[src/rtl/pipeline_ctrl_pkg.sv]
// Shared types and helpers for the pipeline hazard/sequencing controller.
// Provides the FSM state enum, the x0 register constant and a one-hot decoder.
package pipeline_ctrl_pkg;

    typedef enum logic {
        RUN      = 1'b0,
        MEM_WAIT = 1'b1
    } ctrl_state_t;

    localparam logic [4:0] REG_X0 = 5'd0;

    function automatic logic [31:0] onehot(input logic [4:0] addr);
        onehot = 32'd1 << addr;
    endfunction

endpackage

[src/rtl/pipeline_scoreboard.sv]
// 32-entry in-flight register write scoreboard.
// Ports: clk_i, rstn_i (async active-low), set_i / clr_i one-hot update masks,
// pending_o (bit n = write to xn in flight; bit 0 is always 0).
module pipeline_scoreboard
    import pipeline_ctrl_pkg::*;
(
    input  logic        clk_i,
    input  logic        rstn_i,
    input  logic [31:0] set_i,
    input  logic [31:0] clr_i,
    output logic [31:0] pending_o
);

    logic [31:0] pending_q;
    logic [31:0] pending_d;

    // x0 is hardwired zero, so its bit is masked regardless of the inputs.
    always_comb begin
        pending_d = ((pending_q & ~clr_i) | set_i) & ~onehot(REG_X0);
    end

    always_ff @(posedge clk_i or negedge rstn_i) begin
        if (!rstn_i) begin
            pending_q <= '0;
        end else begin
            pending_q <= pending_d;
        end
    end

    assign pending_o = pending_q;

endmodule

[src/rtl/pipeline_ctrl.sv]
// Central hazard/sequencing controller: scoreboard interlock, redirect flush,
// memory-wait freeze and watchdog. Optional macro: PIPELINE_CTRL_WB_BYPASS_EN.
// Ports: clk_i, rstn_i, ID source/dest info, ex_bnj_taken_i, mem_req_i/mem_ack_i,
// WB write info; stall/flush controls, pending_o, sticky mem_timeout_o.
module pipeline_ctrl
    import pipeline_ctrl_pkg::*;
#(
    parameter int unsigned MEM_TIMEOUT = 255
) (
    input  logic        clk_i,
    input  logic        rstn_i,
    input  logic        id_valid_i,
    input  logic [4:0]  id_rs1_addr_i,
    input  logic [4:0]  id_rs2_addr_i,
    input  logic        id_uses_rs1_i,
    input  logic        id_uses_rs2_i,
    input  logic [4:0]  id_rd_addr_i,
    input  logic        id_write_rd_i,
    input  logic        ex_bnj_taken_i,
    input  logic        mem_req_i,
    input  logic        mem_ack_i,
    input  logic        wb_write_rd_i,
    input  logic [4:0]  wb_rd_addr_i,
    output logic        pc_stall_o,
    output logic        if_id_stall_o,
    output logic        if_id_flush_o,
    output logic        id_ex_stall_o,
    output logic        id_ex_flush_o,
    output logic        ex_mem_stall_o,
    output logic        mem_wb_flush_o,
    output logic [31:0] pending_o,
    output logic        mem_timeout_o
);

    localparam int unsigned CW = $clog2(MEM_TIMEOUT + 1);
    localparam logic [CW-1:0] CNT_MAX = CW'(MEM_TIMEOUT);
    localparam logic [CW-1:0] CNT_ONE = CW'(1);

    ctrl_state_t   state_q, state_d;
    logic [CW-1:0] cnt_q, cnt_d;
    logic          timeout_q, timeout_d;

    logic          mem_wait;
    logic          redirect;
    logic          raw;
    logic          hazard;
    logic          issue;
    logic [31:0]   pending;
    logic [31:0]   pend_eff;
    logic [31:0]   set_vec;
    logic [31:0]   clr_vec;

    // Hazard terms are qualified by rstn_i so every control is 0 in reset.
    assign mem_wait = rstn_i & mem_req_i & ~mem_ack_i;
    assign redirect = rstn_i & ex_bnj_taken_i & ~mem_wait;

    assign clr_vec = (wb_write_rd_i && wb_rd_addr_i != REG_X0)
                   ? onehot(wb_rd_addr_i) : '0;

`ifdef PIPELINE_CTRL_WB_BYPASS_EN
    // Register file writes before it reads, so the WB target is already safe.
    assign pend_eff = pending & ~clr_vec;
`else
    assign pend_eff = pending;
`endif

    assign raw = id_valid_i & (
          (id_uses_rs1_i & (id_rs1_addr_i != REG_X0) & pend_eff[id_rs1_addr_i])
        | (id_uses_rs2_i & (id_rs2_addr_i != REG_X0) & pend_eff[id_rs2_addr_i])
        | (id_write_rd_i & (id_rd_addr_i  != REG_X0) & pend_eff[id_rd_addr_i]));

    assign hazard = rstn_i & raw & ~mem_wait & ~redirect;

    assign issue = id_valid_i & id_write_rd_i & (id_rd_addr_i != REG_X0)
                 & ~mem_wait & ~redirect & ~hazard;

    assign set_vec = issue ? onehot(id_rd_addr_i) : '0;

    pipeline_scoreboard u_sb (
        .clk_i     (clk_i),
        .rstn_i    (rstn_i),
        .set_i     (set_vec),
        .clr_i     (clr_vec),
        .pending_o (pending)
    );

    assign pc_stall_o     = mem_wait | hazard;
    assign if_id_stall_o  = mem_wait | hazard;
    assign if_id_flush_o  = redirect;
    assign id_ex_stall_o  = mem_wait;
    assign ex_mem_stall_o = mem_wait;
    assign id_ex_flush_o  = redirect | hazard;
    assign mem_wb_flush_o = mem_wait;
    assign pending_o      = pending;
    assign mem_timeout_o  = timeout_q;

    // State register
    always_ff @(posedge clk_i or negedge rstn_i) begin
        if (!rstn_i) begin
            state_q   <= RUN;
            cnt_q     <= '0;
            timeout_q <= 1'b0;
        end else begin
            state_q   <= state_d;
            cnt_q     <= cnt_d;
            timeout_q <= timeout_d;
        end
    end

    // Next-state logic
    always_comb begin
        state_d = state_q;
        unique case (state_q)
            RUN:      if (mem_wait)  state_d = MEM_WAIT;
            MEM_WAIT: if (!mem_wait) state_d = RUN;
            default:  state_d = RUN;
        endcase
    end

    // Watchdog: the first wait cycle is counted on entry, so the counter
    // equals the number of consecutive wait cycles; it saturates at the limit.
    always_comb begin
        cnt_d     = '0;
        timeout_d = timeout_q;
        unique case (state_q)
            RUN: begin
                if (mem_wait) cnt_d = CNT_ONE;
            end
            MEM_WAIT: begin
                if (mem_wait)
                    cnt_d = (cnt_q == CNT_MAX) ? cnt_q : cnt_q + CNT_ONE;
            end
            default: cnt_d = '0;
        endcase
        if (cnt_d == CNT_MAX) timeout_d = 1'b1;
    end

endmodule
[config.mk]
export PLATFORM = ihp-sg13g2
export DESIGN_NAME = pipeline_ctrl
export DESIGN_NICKNAME = d
export VERILOG_FILES = /design/src/rtl/pipeline_ctrl_pkg.sv /design/src/rtl/pipeline_scoreboard.sv /design/src/rtl/pipeline_ctrl.sv
export SDC_FILE = /design/constraint.sdc
export NUM_CORES = 1
export LEC_CHECK = 0
export ABC_CLOCK_PERIOD_IN_PS = 6000
export BUFFER_PORTS_ARGS = -buffer_cell sg13g2_buf_2
export CORE_ASPECT_RATIO = 0.9
export CORE_UTILIZATION = 30
export CTS_CLUSTER_SIZE = 4
export DETAILED_ROUTE_END_ITERATION = 12
export PLACE_DENSITY = 0.47
export SLEW_MARGIN = 10
export SYNTH_ARGS = -nofsm -noshare
export SYNTH_HDL_FRONTEND = slang
export SYNTH_SLANG_ARGS = --single-unit
[constraint.sdc]
create_clock -name clk_i -period 6 [get_ports clk_i]
set_input_delay 1.8 -clock clk_i [delete_from_list [all_inputs] [get_ports clk_i]]
set_output_delay 1.8 -clock clk_i [all_outputs]
set_load 0.02 [all_outputs]
# Word-level counts from Yosys, hierarchy flattened
# Index checks and enable logic that the tools add are counted.
classes:
  n_reduce_logical: 5
  shift: 2
  n_addsub: 1
  eq_ne: 2
  magnitude_cmp: 3
  bitwise: 31
  mux: 13
op_table:
  columns: ["op", "n"]
  rows:
  - ["2-to-1 mux 32 bit", 2]
  - ["<< shifter 1 x 5 -> 32 bit, first input constant", 2]
  - ["AND 32 bit", 1]
  - ["NOT 32 bit", 1]
  - ["bitwise OR 32 bit", 1]
  - ["nonzero test 5 bit", 4]
  - ["AND 1 bit", 19]
  - ["< comparator 5 x 6 -> 1 bit, second input constant", 3]
  - ["equality test 8 bit, second input constant", 2]
  - ["2-to-1 mux 8 bit", 2]
  - ["case mux 8 bit (2 select lines)", 1]
  - ["binary-select mux 1 bit (select 5 bit)", 3]
  - ["adder 8 x 1 -> 8 bit, second input constant", 1]
  - ["2-to-1 mux 1 bit", 5]
  - ["NOT 1 bit", 5]
  - ["bitwise OR 1 bit", 4]
  - ["logical AND 1 bit", 1]
totals:
  register_bits: 41
  out_inout_bits: 40

# Logic depth before layout (Yosys ltp)
# Gate-level depths: netlist of the first run.
logic_depth:
  depth_word: 13
  ltp_mapped: 9
  ltp_nobuf: 7

# Cells and area by module
# From an unflattened synthesis of the first run, not the netlist that was laid out.
unflattened:
  cells_unflattened: 355
  hier_area_um2: 5983.7
modules_own_cells:
  columns: ["mod", "instances", "cells_each", "area_per_inst_um2"]
  rows:
  - ["pipeline_ctrl", 1, 260, 3831.8]
  - ["pipeline_scoreboard", 1, 95, 2151.9]

# Worst setup path before layout of the first run
# OpenSTA, ideal clock, no wires.
synth_timing:
  path_type: "input -> output"
  start: "input port id_rs2_addr_i[1]"
  end: "output port pc_stall_o"
  path_stages: 9
  path_buffers: 2
  arrival_time_ps: 2880
  path_slack_ps: 1320
  cell_sequence: "buf_16 mux2_1 nor3_1 nor4_1 or4_1 a22oi_1 a21o_1 nand2_1 buf_1"
synth_via:
  elab_chain_len: 10
synth_rtl:
  columns: ["item", "line", "rtl"]
  rows:
  - ["start: declaration", "pipeline_ctrl.sv:14", "input logic [4:0] id_rs2_addr_i,"]
  - ["binary-select mux 1 bit (select 5 bit) / nonzero test 5 bit (equally long branches)", "pipeline_ctrl.sv:69", "| (id_uses_rs2_i & (id_rs2_addr_i != REG_X0) & pend_eff[id_rs2_addr_i])"]
  - ["2-to-1 mux 1 bit (not written as such) / AND 1 bit (equally long branches)", "pipeline_ctrl.sv:69", null]
  - ["AND 1 bit (*)", "pipeline_ctrl.sv:69", null]
  - ["bitwise OR 1 bit (*)", "pipeline_ctrl.sv:69", null]
  - ["bitwise OR 1 bit (*)", "pipeline_ctrl.sv:70", "| (id_write_rd_i & (id_rd_addr_i != REG_X0) & pend_eff[id_rd_addr_i]));"]
  - ["AND 1 bit (*)", "pipeline_ctrl.sv:67", "assign raw = id_valid_i & ("]
  - ["AND 1 bit (*) (3 in a row)", "pipeline_ctrl.sv:72", "assign hazard = rstn_i & raw & ~mem_wait & ~redirect;"]
  - ["bitwise OR 1 bit (*)", null, null]
  - ["end: declaration", "pipeline_ctrl.sv:24", "output logic pc_stall_o,"]
# Every way passes the cells marked *; elsewhere a longest branch is shown, timed or not. The select of a mux whose other input is x is not followed.

# Worst setup path after layout of the first run
layout_timing:
  start: "input port id_rs2_addr_i[1]"
  end: "output port if_id_stall_o"
layout_via:
  elab_chain_len: 10
layout_rtl:
  columns: ["item", "line", "rtl"]
  rows:
  - ["binary-select mux 1 bit (select 5 bit) / nonzero test 5 bit (equally long branches)", "pipeline_ctrl.sv:69", null]
  - ["2-to-1 mux 1 bit (not written as such) / AND 1 bit (equally long branches)", "pipeline_ctrl.sv:69", null]
  - ["AND 1 bit (*)", "pipeline_ctrl.sv:69", null]
  - ["bitwise OR 1 bit (*)", "pipeline_ctrl.sv:69", null]
  - ["bitwise OR 1 bit (*)", "pipeline_ctrl.sv:70", null]
  - ["AND 1 bit (*)", "pipeline_ctrl.sv:67", null]
  - ["AND 1 bit (*) (3 in a row)", "pipeline_ctrl.sv:72", null]
  - ["bitwise OR 1 bit (*)", "pipeline_ctrl.sv:88", "assign if_id_stall_o = mem_wait | hazard;"]
  - ["end: declaration", "pipeline_ctrl.sv:25", "output logic if_id_stall_o,"]
# Marks and branches as above.

==> results.json, run 1 <==
{
  "status": "finished, final reports clean",
  "drtAntennaViolNets": 0,
  "globalRouteTotalUtil_pct": 7.07,
  "cts_tree": "built",
  "drtIter0Drc": 184,
  "areaGrowthSynthToFinish_pct": 14.8,
  "syn_area_sq_um": 5240,
  "dr.pass1.iters": 4,
  "antenna_found_initial": 0,
  "vias_per_cell": 6.87,
  "ir_drop_mv": 1.76,
  "cp-start-kind": "primary input",
  "hold_viol_final": 0,
  "ys_seq_area_share_pct": 38.3,
  "setup_slack_ps": 964,
  "grt_pass1_vias": 2845,
  "coreArea_sq_um": 16800,
  "place_congestion": 0.508,
  "rr_endpoint": "u_sb.pending_o[18]",
  "critPathCaptureType": "output pin",
  "postCtsSetupBuffers": 0,
  "drive_above_1_share_pct": 19.2,
  "die_h_microns": 160,
  "ys.flop_type": "dfrbpq_1",
  "n_tap_cell": 0,
  "postPlaceCellArea_sq_um": 5760,
  "num_rows": 32,
  "port_buffers": 68,
  "die_w_microns": 174,
  "drt_wl_total_mm": 14.7,
  "hold_depth": 2,
  "ys_top_cells_by_area": "dfrbpq_1 (38%), o21ai_1 (12%), mux4_1 (11%)",
  "yosysUniqueCellTypes": 33,
  "yosysTopAreaCellShare_pct": 38.3,
  "required_ps": 4200,
  "setup_viol": 0,
  "top_level_ports": 70,
  "maxCapViolations": 0,
  "yosysMostFrequentCell": "o21ai_1",
  "syn_avg_cell_area_sq_um": 15.9,
  "clock_path_buffers": 2,
  "timing.fmax_ghz": 0.199,
  "ys_seq_elements": 41,
  "nets": 442,
  "critPathMaxFanout": 7,
  "synthCells": 329,
  "synth_top_area_cell": "dfrbpq_1",
  "metal2Wirelength_mm": 7.16,
  "postCtsResizedCells": 0,
  "rsz0062_at_grt": "no",
  "drcViolationCount": 0,
  "start_util_pct": 31.2,
  "postCtsHoldBufs": 0,
  "multi_input_area_sq_um": 2880,
  "hold_path.class": "reg -> reg",
  "r2r_setup_slack_ps": 4250,
  "fin_setup_tns_ps": 0,
  "synth_nets": 359,
  "grt_pass1_wl_mm": 21.5,
  "crit_arrival_ps": 3240,
  "post-dp-hpwl_mm": 11.6,
  "fin_crit_ps": 5040,
  "ys_warn_count": 1,
  "fin_crit_sh_pct": 83.9,
  "metal4_length_microns": 436,
  "reg2reg_from": "u_sb.pending_o[1]",
  "root_buffer": "buf_8",
  "num-fill-cells": 1126,
  "insertion_delay_ps": 170,
  "fin_area_sq_um": 6010,
  "grt_max_degree": 9,
  "die_area_sq_um": 28000,
  "maxSlewViolCount": 0,
  "synthTopCellsByCount": "o21ai_1 (67), dfrbpq_1 (41), nand2_1 (35)",
  "register_area_sq_um": 2010,
  "vias": 2863,
  "crit_start": "id_rs2_addr_i[1]",
  "cts.sinks": 41,
  "slew_headroom_pct": 81.4,
  "critical_path_class": "in -> out",
  "post-place-ws_ps": 963,
  "p_leak_nw": 694,
  "numCtsBuffers": 9,
  "endpoint": "if_id_stall_o",
  "dr_wl_metal3_mm": 7.11,
  "worst_pin_slew_ps": 466,
  "power.density_nw_per_um2": 135,
  "drv_fanout": 0,
  "path_clk_slew_ps": 30,
  "htree_levels": 3,
  "skew_ps": 4.58,
  "wl_per_cell_microns": 35.3,
  "worstRegToRegCells": 9,
  "globalRouteOverflowTotal": 0,
  "insertedDiodeCount": 0
}
==> critical path, cell delays in order <==
cell	delay [ps]
buf_2	110
buf_1	220
mux2_1	210
nor3_1	90
nor4_1	70
or4_1	220
a22oi_1	160
a21o_1	160
nand2_1	70
buf_2	110
==> report_power, final <==
part	internal (mW)	total (mW)	switching (mW)
Combinational	0.0739	0.162	0.0877
Sequential	0.417	0.461	0.0433
Clock	0.114	0.191	0.0764
==> layout by cell type, fill, tap and decap left out, drive strengths merged <==
cell	count
a221oi	4
tielo	1
or4	3
nor3	13
dfrbpq	41
nand3b	1
nand2	35
and3	3
nand2b	9
a21o	1
mux4	15
nor2b	13
buf	102
o21ai	67
xnor2	1
inv	19
a21oi	12
or2	5
and4	1
nand3	19
and2	10
a22oi	1
mux2	13
or3	1
nor4	3
nand4	14
nor2	10
==> area by class of cell <==
type | instances | area share, %
Clock buffer | 9 | 3.53
Clock inverter | 7 | 0.633
Inverter | 12 | 1.09
Multi-Input combinational cell | 254 | 48.0
Sequential cell | 41 | 33.4
Tie cell | 1 | 0.121
Timing Repair Buffer | 93 | 13.3
==> state kept, by name, indices dropped and copies added, names as in the netlist <==
signal / flops
u_sb.pending_o: 31
cnt_q: 8
mem_timeout_o: 1
state_q: 1
==> metal layers <==
metal | vias up | share of wire [%] | track usage, %
Metal4 | 2 | 3.0 | 0
Metal2 | 1377 | 49 | 16.9
Metal5 | - | 0.17 | 0
Metal3 | 64 | 48 | 11.9
Metal1 | 1420 | - | -
==> per-stage QoR <==
step / cells / power (mW) / hold slack, ps / utilization (%)
after detailed placement: 401 / 0.626 / 274 / 34.4
after floorplan: 329 / 0.547 / 270 / -
after global placement: 401 / 0.626 / 270 / 34.4
after CTS: 417 / 0.817 / 284 / 35.8
after global routing: 417 / 0.847 / 301 / 35.8
final: 417 / 0.813 / 280 / 35.8
==> worst min-delay path by stage <==
| stage | startpoint | to | slack, ps |
|---|---|---|---|
| after floorplan | cnt_q[7] | cnt_q[7] | 270 |
| after global placement | mem_timeout_o | mem_timeout_o | 270 |
| after detailed placement | mem_timeout_o | mem_timeout_o | 270 |
| after CTS | mem_timeout_o | mem_timeout_o | 280 |
| after global routing | mem_timeout_o | mem_timeout_o | 300 |
| final | mem_timeout_o | mem_timeout_o | 280 |
==> cell families after synthesis <==
logic type	count (synthesis)	synth area share [%]
AO/OA/AOI/OAI	85	15.3
other	1	0.139
buffers and inverters	33	6.48
AND/OR/NAND/NOR	140	24.0
XOR/XNOR	1	0.277
multiplexers	28	15.4
flip-flops	41	38.3
(Power assumes the default switching activity.)
==> run 2, diff against run 1 <==
--- a/config.mk
+++ b/config.mk
@@ -5,7 +5,8 @@
 export SDC_FILE = /design/constraint.sdc
 export NUM_CORES = 1
 export LEC_CHECK = 0
-export ABC_CLOCK_PERIOD_IN_PS = 6000
+export ABC_AREA = 1
+export ABC_CLOCK_PERIOD_IN_PS = 4600
 export BUFFER_PORTS_ARGS = -buffer_cell sg13g2_buf_2
 export CORE_ASPECT_RATIO = 0.9
 export CORE_UTILIZATION = 30
==> constraint.sdc (replaced) <==
create_clock -name clk_i -period 4.6 [get_ports clk_i]
set_input_delay 1.38 -clock clk_i [delete_from_list [all_inputs] [get_ports clk_i]]
set_output_delay 1.38 -clock clk_i [all_outputs]
set_load 0.02 [all_outputs]
==> results.json, run 2 <==
{
  "status": "finished, final reports clean",
  "cts_tree": "built",
  "cp-start-kind": "primary input",
  "dr_wl_metal3_mm": 9.10,
  "pwr-share-seq_pct": 56.1,
  "place_congestion": 0.512,
  "layout_common_cells": "nand2_1 (121), buf_2 (68), inv_1 (54)",
  "insertedDiodeCount": 0,
  "power.density_nw_per_um2": 151,
  "yosysTopAreaCellShare_pct": 32.1,
  "critical_path_class": "in -> out",
  "n_tap_cell": 0,
  "vias": 3864,
  "ir_drop_mv": 4.49,
  "top_level_ports": 70,
  "switchingPower_mw": 0.286,
  "metal2Wirelength_mm": 8.47,
  "p_leak_nw": 837,
  "critPathMaxFanout": 8,
  "maxSlewViolCount": 0,
  "antenna_found_initial": 0,
  "p_comb_share_pct": 19.7,
  "required_ps": 3220,
  "syn_avg_cell_area_sq_um": 12.1,
  "post-dp-hpwl_mm": 14.9,
  "ys_seq_area_share_pct": 32.1,
  "yosysUniqueCellTypes": 29,
  "swShare_pct": 27.3,
  "numCtsBuffers": 9,
  "clock_power_share_pct": 24.2,
  "yosysMostFrequentCell": "nand2_1",
  "drv_fanout": 0,
  "grt_pass1_vias": 3925,
  "skew_ps": 3.59,
  "htree_levels": 3,
  "die_area_sq_um": 32200,
  "fin_crit_sh_pct": 87.5,
  "globalRouteOverflowTotal": 0,
  "syn_area_sq_um": 6260,
  "grt_pass1_wl_mm": 27.5,
  "worst_pin_slew_ps": 368,
  "die_h_microns": 172,
  "root_buffer": "buf_8",
  "ys_seq_elements": 41,
  "drcViolationCount": 0,
  "cts.sinks": 41,
  "postCtsHoldBufs": 0,
  "largest_register_ffs": 31,
  "vias_per_cell": 6.42,
  "die_w_microns": 187,
  "p_int_mw": 0.759,
  "fin_crit_ps": 4020,
  "grt_max_degree": 9,
  "ys_top_cells_by_area": "dfrbpq_1 (32%), nand2_1 (14%), nand4_1 (6.4%)",
  "drive_above_1_share_pct": 19.6,
  "rsz0062_at_grt": "no",
  "globalRouteTotalUtil_pct": 7.66,
  "drtIter0Drc": 345,
  "num_rows": 35,
  "path_clk_slew_ps": 30,
  "fin_setup_tns_ps": 0,
  "synthTopCellsByCount": "nand2_1 (121), inv_1 (47), dfrbpq_1 (41)",
  "timing.fmax_ghz": 0.249,
  "final_common_cell": "nand2_1",
  "ys_warn_count": 1,
  "critPathCaptureType": "output pin",
  "start_util_pct": 31.2,
  "dr.pass1.iters": 4,
  "synth_top_area_cell": "dfrbpq_1",
  "fin_area_sq_um": 6920,
  "wl_per_cell_microns": 30.4,
  "postPlaceCellArea_sq_um": 6670,
  "setup_viol": 0,
  "drtAntennaViolNets": 0,
  "postCtsSetupBuffers": 0,
  "synthCells": 519,
  "port_buffers": 68,
  "nets": 627,
  "crit_arrival_ps": 2640,
  "slew_headroom_pct": 85.3,
  "metal4_length_microns": 749,
  "clock_path_buffers": 2,
  "maxCapViolations": 0,
  "areaGrowthSynthToFinish_pct": 10.6,
  "hold_viol_final": 0,
  "hold_path.class": "reg -> reg",
  "synth_nets": 549,
  "insertion_delay_ps": 180,
  "ys.flop_type": "dfrbpq_1",
  "postCtsResizedCells": 0,
  "drt_wl_total_mm": 18.3,
  "coreArea_sq_um": 20100
}
==> run 2: cell count changes after synthesis, sizes merged, moves of 14 or more <==
cell / change
buf: +20
inv: +44
mux4: -15
nand2: +96
nand3: +14
nand4: +23
nor2: +32
nor4: +23
o21ai: -30
==> run 2: stage by stage <==
stage,setup slack (ps),utilization (%),power (mW),std cells,hold WS (ps)
6_report,577,34.5,1.05,602,268
5_1_grt,399,34.5,1.09,602,284
4_1_cts,582,34.5,1.05,602,269
3_5_place_dp,585,33.2,0.797,586,263
3_3_place_gp,603,33.2,0.798,586,266
2_1_floorplan,744,-,0.697,519,255
==> run 2: cell families after synthesis <==
logic type             count (synthesis)  share of synthesized area, %
AO/OA/AOI/OAI                         66                          9.97
XOR/XNOR                               2                         0.464
buffers and inverters                 97                          13.4
flip-flops                            41                          32.1
other                                  1                         0.116
AND/OR/NAND/NOR                      312                          44.0
==> run 2: path summary, 6_finish.rpt <==
| kind | from | end | slack (ps) | depth (start not counted) |
|---|---|---|---|---|
| setup / recovery | id_rs2_addr_i[0] | pc_stall_o | 580 | 14 |
| hold / removal | state_q | cnt_q[0] | 270 | 1 |
| setup reg to reg | u_sb.pending_o[3] | u_sb.pending_o[15] | 2840 | 17 |
| hold reg to reg | state_q | cnt_q[0] | 270 | 1 |
| max in group asynchronous | rstn_i | u_sb.pending_o[7] | 2380 | 4 |
| min in group asynchronous | rstn_i | mem_timeout_o | 1440 | 1 |
==> run 2: layer usage <==
metal	up-vias	share of wire [%]	track usage, %
Metal4	0	4.1	0.474
Metal3	115	50	13.0
Metal5	-	0	0
Metal2	1818	46	17.8
Metal1	1931	-	-
==> run 2: final cells by class <==
type,count,area (sq um)
repair buffers,108,907
clock buffers,9,212
tie cells,1,7.26
inverters,56,343
multi-input cells,380,3400
flip-flops and latches,41,2010
fillers,1399,13100
clock inverters,7,38.1
==> run 2: power by group through the flow <==
| stage | clock network [mW] | registers, mW | logic (mW) |
|---|---|---|---|
| 4_1_cts | 0.257 | 0.588 | 0.205 |
| 3_5_place_dp | 0 | 0.593 | 0.205 |
| 2_1_floorplan | 0 | 0.587 | 0.109 |
| 5_1_grt | 0.272 | 0.594 | 0.227 |
| 3_3_place_gp | 0 | 0.593 | 0.205 |
| 6_report | 0.253 | 0.586 | 0.206 |
==> run 2: worst max-delay path: stages <==
cell	delay (ps)
buf_2	90
buf_1	200
inv_4	80
nor2_1	70
nor3_1	50
nor3_1	110
nor2_1	70
a21oi_1	100
nor2_2	50
nor2_2	90
nand2_2	80
nand2_2	80
nand2_1	80
buf_2	120
==> run 3, diff against run 2 <==
--- a/config.mk
+++ b/config.mk
@@ -6,13 +6,15 @@
 export NUM_CORES = 1
 export LEC_CHECK = 0
 export ABC_AREA = 1
-export ABC_CLOCK_PERIOD_IN_PS = 4600
+export ABC_CLOCK_PERIOD_IN_PS = 4900
 export BUFFER_PORTS_ARGS = -buffer_cell sg13g2_buf_2
 export CORE_ASPECT_RATIO = 0.9
+export CORE_MARGIN = 20
 export CORE_UTILIZATION = 30
 export CTS_CLUSTER_SIZE = 4
 export DETAILED_ROUTE_END_ITERATION = 12
-export PLACE_DENSITY = 0.47
+export PLACE_DENSITY = 0.46
+export SKIP_CTS_REPAIR_TIMING = 1
 export SLEW_MARGIN = 10
 export SYNTH_ARGS = -nofsm -noshare
 export SYNTH_HDL_FRONTEND = slang
==> constraint.sdc (replaced) <==
create_clock -name clk_i -period 4.9 [get_ports clk_i]
set_input_delay 1.47 -clock clk_i [delete_from_list [all_inputs] [get_ports clk_i]]
set_output_delay 1.47 -clock clk_i [all_outputs]
set_load 0.02 [all_outputs]
==> results.json, run 3 (synthesis results as in run 2) <==
{
  "path_clk_slew_ps": 30,
  "htree_levels": 3,
  "root_buffer": "buf_8",
  "vias": 3848,
  "worst_pin_slew_ps": 363,
  "start_util_pct": 31.2,
  "fin_area_sq_um": 6930,
  "place_congestion": 0.504,
  "maxSlewViolCount": 0,
  "wl_per_cell_microns": 31.6,
  "hold_viol_final": 0,
  "rr_endpoint": "u_sb.pending_o[4]",
  "final_common_cell": "nand2_1",
  "cts.sinks": 41,
  "drtAntennaViolNets": 0,
  "drt_wl_total_mm": 19.1,
  "crit_arrival_ps": 2940,
  "critical_path_class": "in -> out",
  "antenna_found_initial": 0,
  "hold_depth": 1,
  "nets": 628,
  "cts_tree": "built",
  "num_rows": 35,
  "fin_setup_tns_ps": 0,
  "grt_pass1_wl_mm": 27.9,
  "p_leak_nw": 831,
  "status": "finished, final reports clean",
  "grt_max_degree": 9,
  "dr.pass1.iters": 4,
  "die_area_sq_um": 34000,
  "port_buffers": 68,
  "layout_common_cells": "nand2_1 (121), buf_2 (69), inv_1 (54)",
  "hold_path.class": "reg -> reg",
  "maxCapViolations": 0,
  "setup_viol": 0,
  "rsz0062_at_grt": "no",
  "power.density_nw_per_um2": 142,
  "coreArea_sq_um": 20100,
  "insertion_delay_ps": 180,
  "drcViolationCount": 0,
  "timing.fmax_ghz": 0.227,
  "ir_drop_mv": 1.52,
  "postPlaceCellArea_sq_um": 6680,
  "numCtsBuffers": 9,
  "crit_start": "id_rs1_addr_i[1]",
  "critPathMaxFanout": 8,
  "critPathCaptureType": "output pin",
  "cp-start-kind": "primary input",
  "insertedDiodeCount": 0,
  "largest_register_ffs": 31,
  "globalRouteOverflowTotal": 0,
  "required_ps": 3430,
  "drtIter0Drc": 282,
  "drv_fanout": 0,
  "die_h_microns": 177,
  "worstHoldStart": "state_q",
  "grt_pass1_vias": 3856,
  "slew_headroom_pct": 85.5,
  "fin_crit_ps": 4410,
  "reg2reg_from": "u_sb.pending_o[3]",
  "globalRouteTotalUtil_pct": 7.43,
  "num-fill-cells": 1406,
  "skew_ps": 5.87,
  "drive_above_1_share_pct": 19.7,
  "n_tap_cell": 0,
  "worstRegToRegCells": 17,
  "clock_path_buffers": 2,
  "areaGrowthSynthToFinish_pct": 10.8,
  "vias_per_cell": 6.38,
  "die_w_microns": 192,
  "top_level_ports": 70,
  "hold_end": "cnt_q[0]",
  "post-dp-hpwl_mm": 15.4,
  "fin_crit_sh_pct": 89.9,
  "r2r_setup_slack_ps": 3160
}
## run 3: power by group
| group | internal, mW | switching, mW |
|---|---|---|
| combinational | 0.0679 | 0.127 |
| clock | 0.139 | 0.0964 |
| sequential | 0.505 | 0.0443 |
| total | 0.713 | 0.267 |
## run 3: cell type report
| cell class | count | area, sq um | area share, % |
|---|---|---|---|
| multi-input combinational | 380 | 3400 | 49.1 |
| sequential | 41 | 2010 | 29.0 |
| timing repair buffer | 109 | 916 | 13.2 |
| clock inverter | 7 | 38.1 | 0.550 |
| inverter | 56 | 343 | 4.95 |
| tie | 1 | 7.26 | 0.105 |
| clock buffer | 9 | 212 | 3.06 |
## run 3: metrics by stage
| stage | std cells | util [%] | hold WS [ps] | setup WS, ps | power (mW) |
|---|---|---|---|---|---|
| detailed placement | 587 | 33.3 | 268 | 538 | 0.751 |
| global route | 603 | 34.5 | 286 | 409 | 1.02 |
| finish | 603 | 34.5 | 276 | 494 | 0.981 |
| global placement | 587 | 33.3 | 263 | 547 | 0.753 |
| floorplan | 519 | - | 255 | 864 | 0.654 |
| CTS | 603 | 34.5 | 276 | 534 | 0.987 |
## run 3: routing by layer
metal / up-vias / track usage, % / wire (microns)
Metal1: 1932 / - / -
Metal2: 1798 / 17.9 / 9230
Metal3: 118 / 12.4 / 9200
Metal4: 0 / 0 / 648
Metal5: - / 0 / 0
## run 3: worst max-delay path by stage
stage | endpoint | slack, ps | depth (start not counted)
finish | if_id_stall_o | 490 | 17
global route | if_id_stall_o | 410 | 17
CTS | if_id_stall_o | 530 | 17
detailed placement | if_id_stall_o | 540 | 17
global placement | pc_stall_o | 550 | 17
floorplan | pc_stall_o | 860 | 15
## run 3: critical path, cell delays in order
cell	delay, ps
buf_2	90
buf_1	140
nor2_2	180
a21oi_1	100
nand2_1	50
nand2_1	70
nor2_2	50
nor2b_1	40
nand2_2	30
nand2_2	50
nor2_2	90
nor2_2	60
nand2_2	40
nand2_2	120
buf_2	150
nand2_1	60
buf_2	130
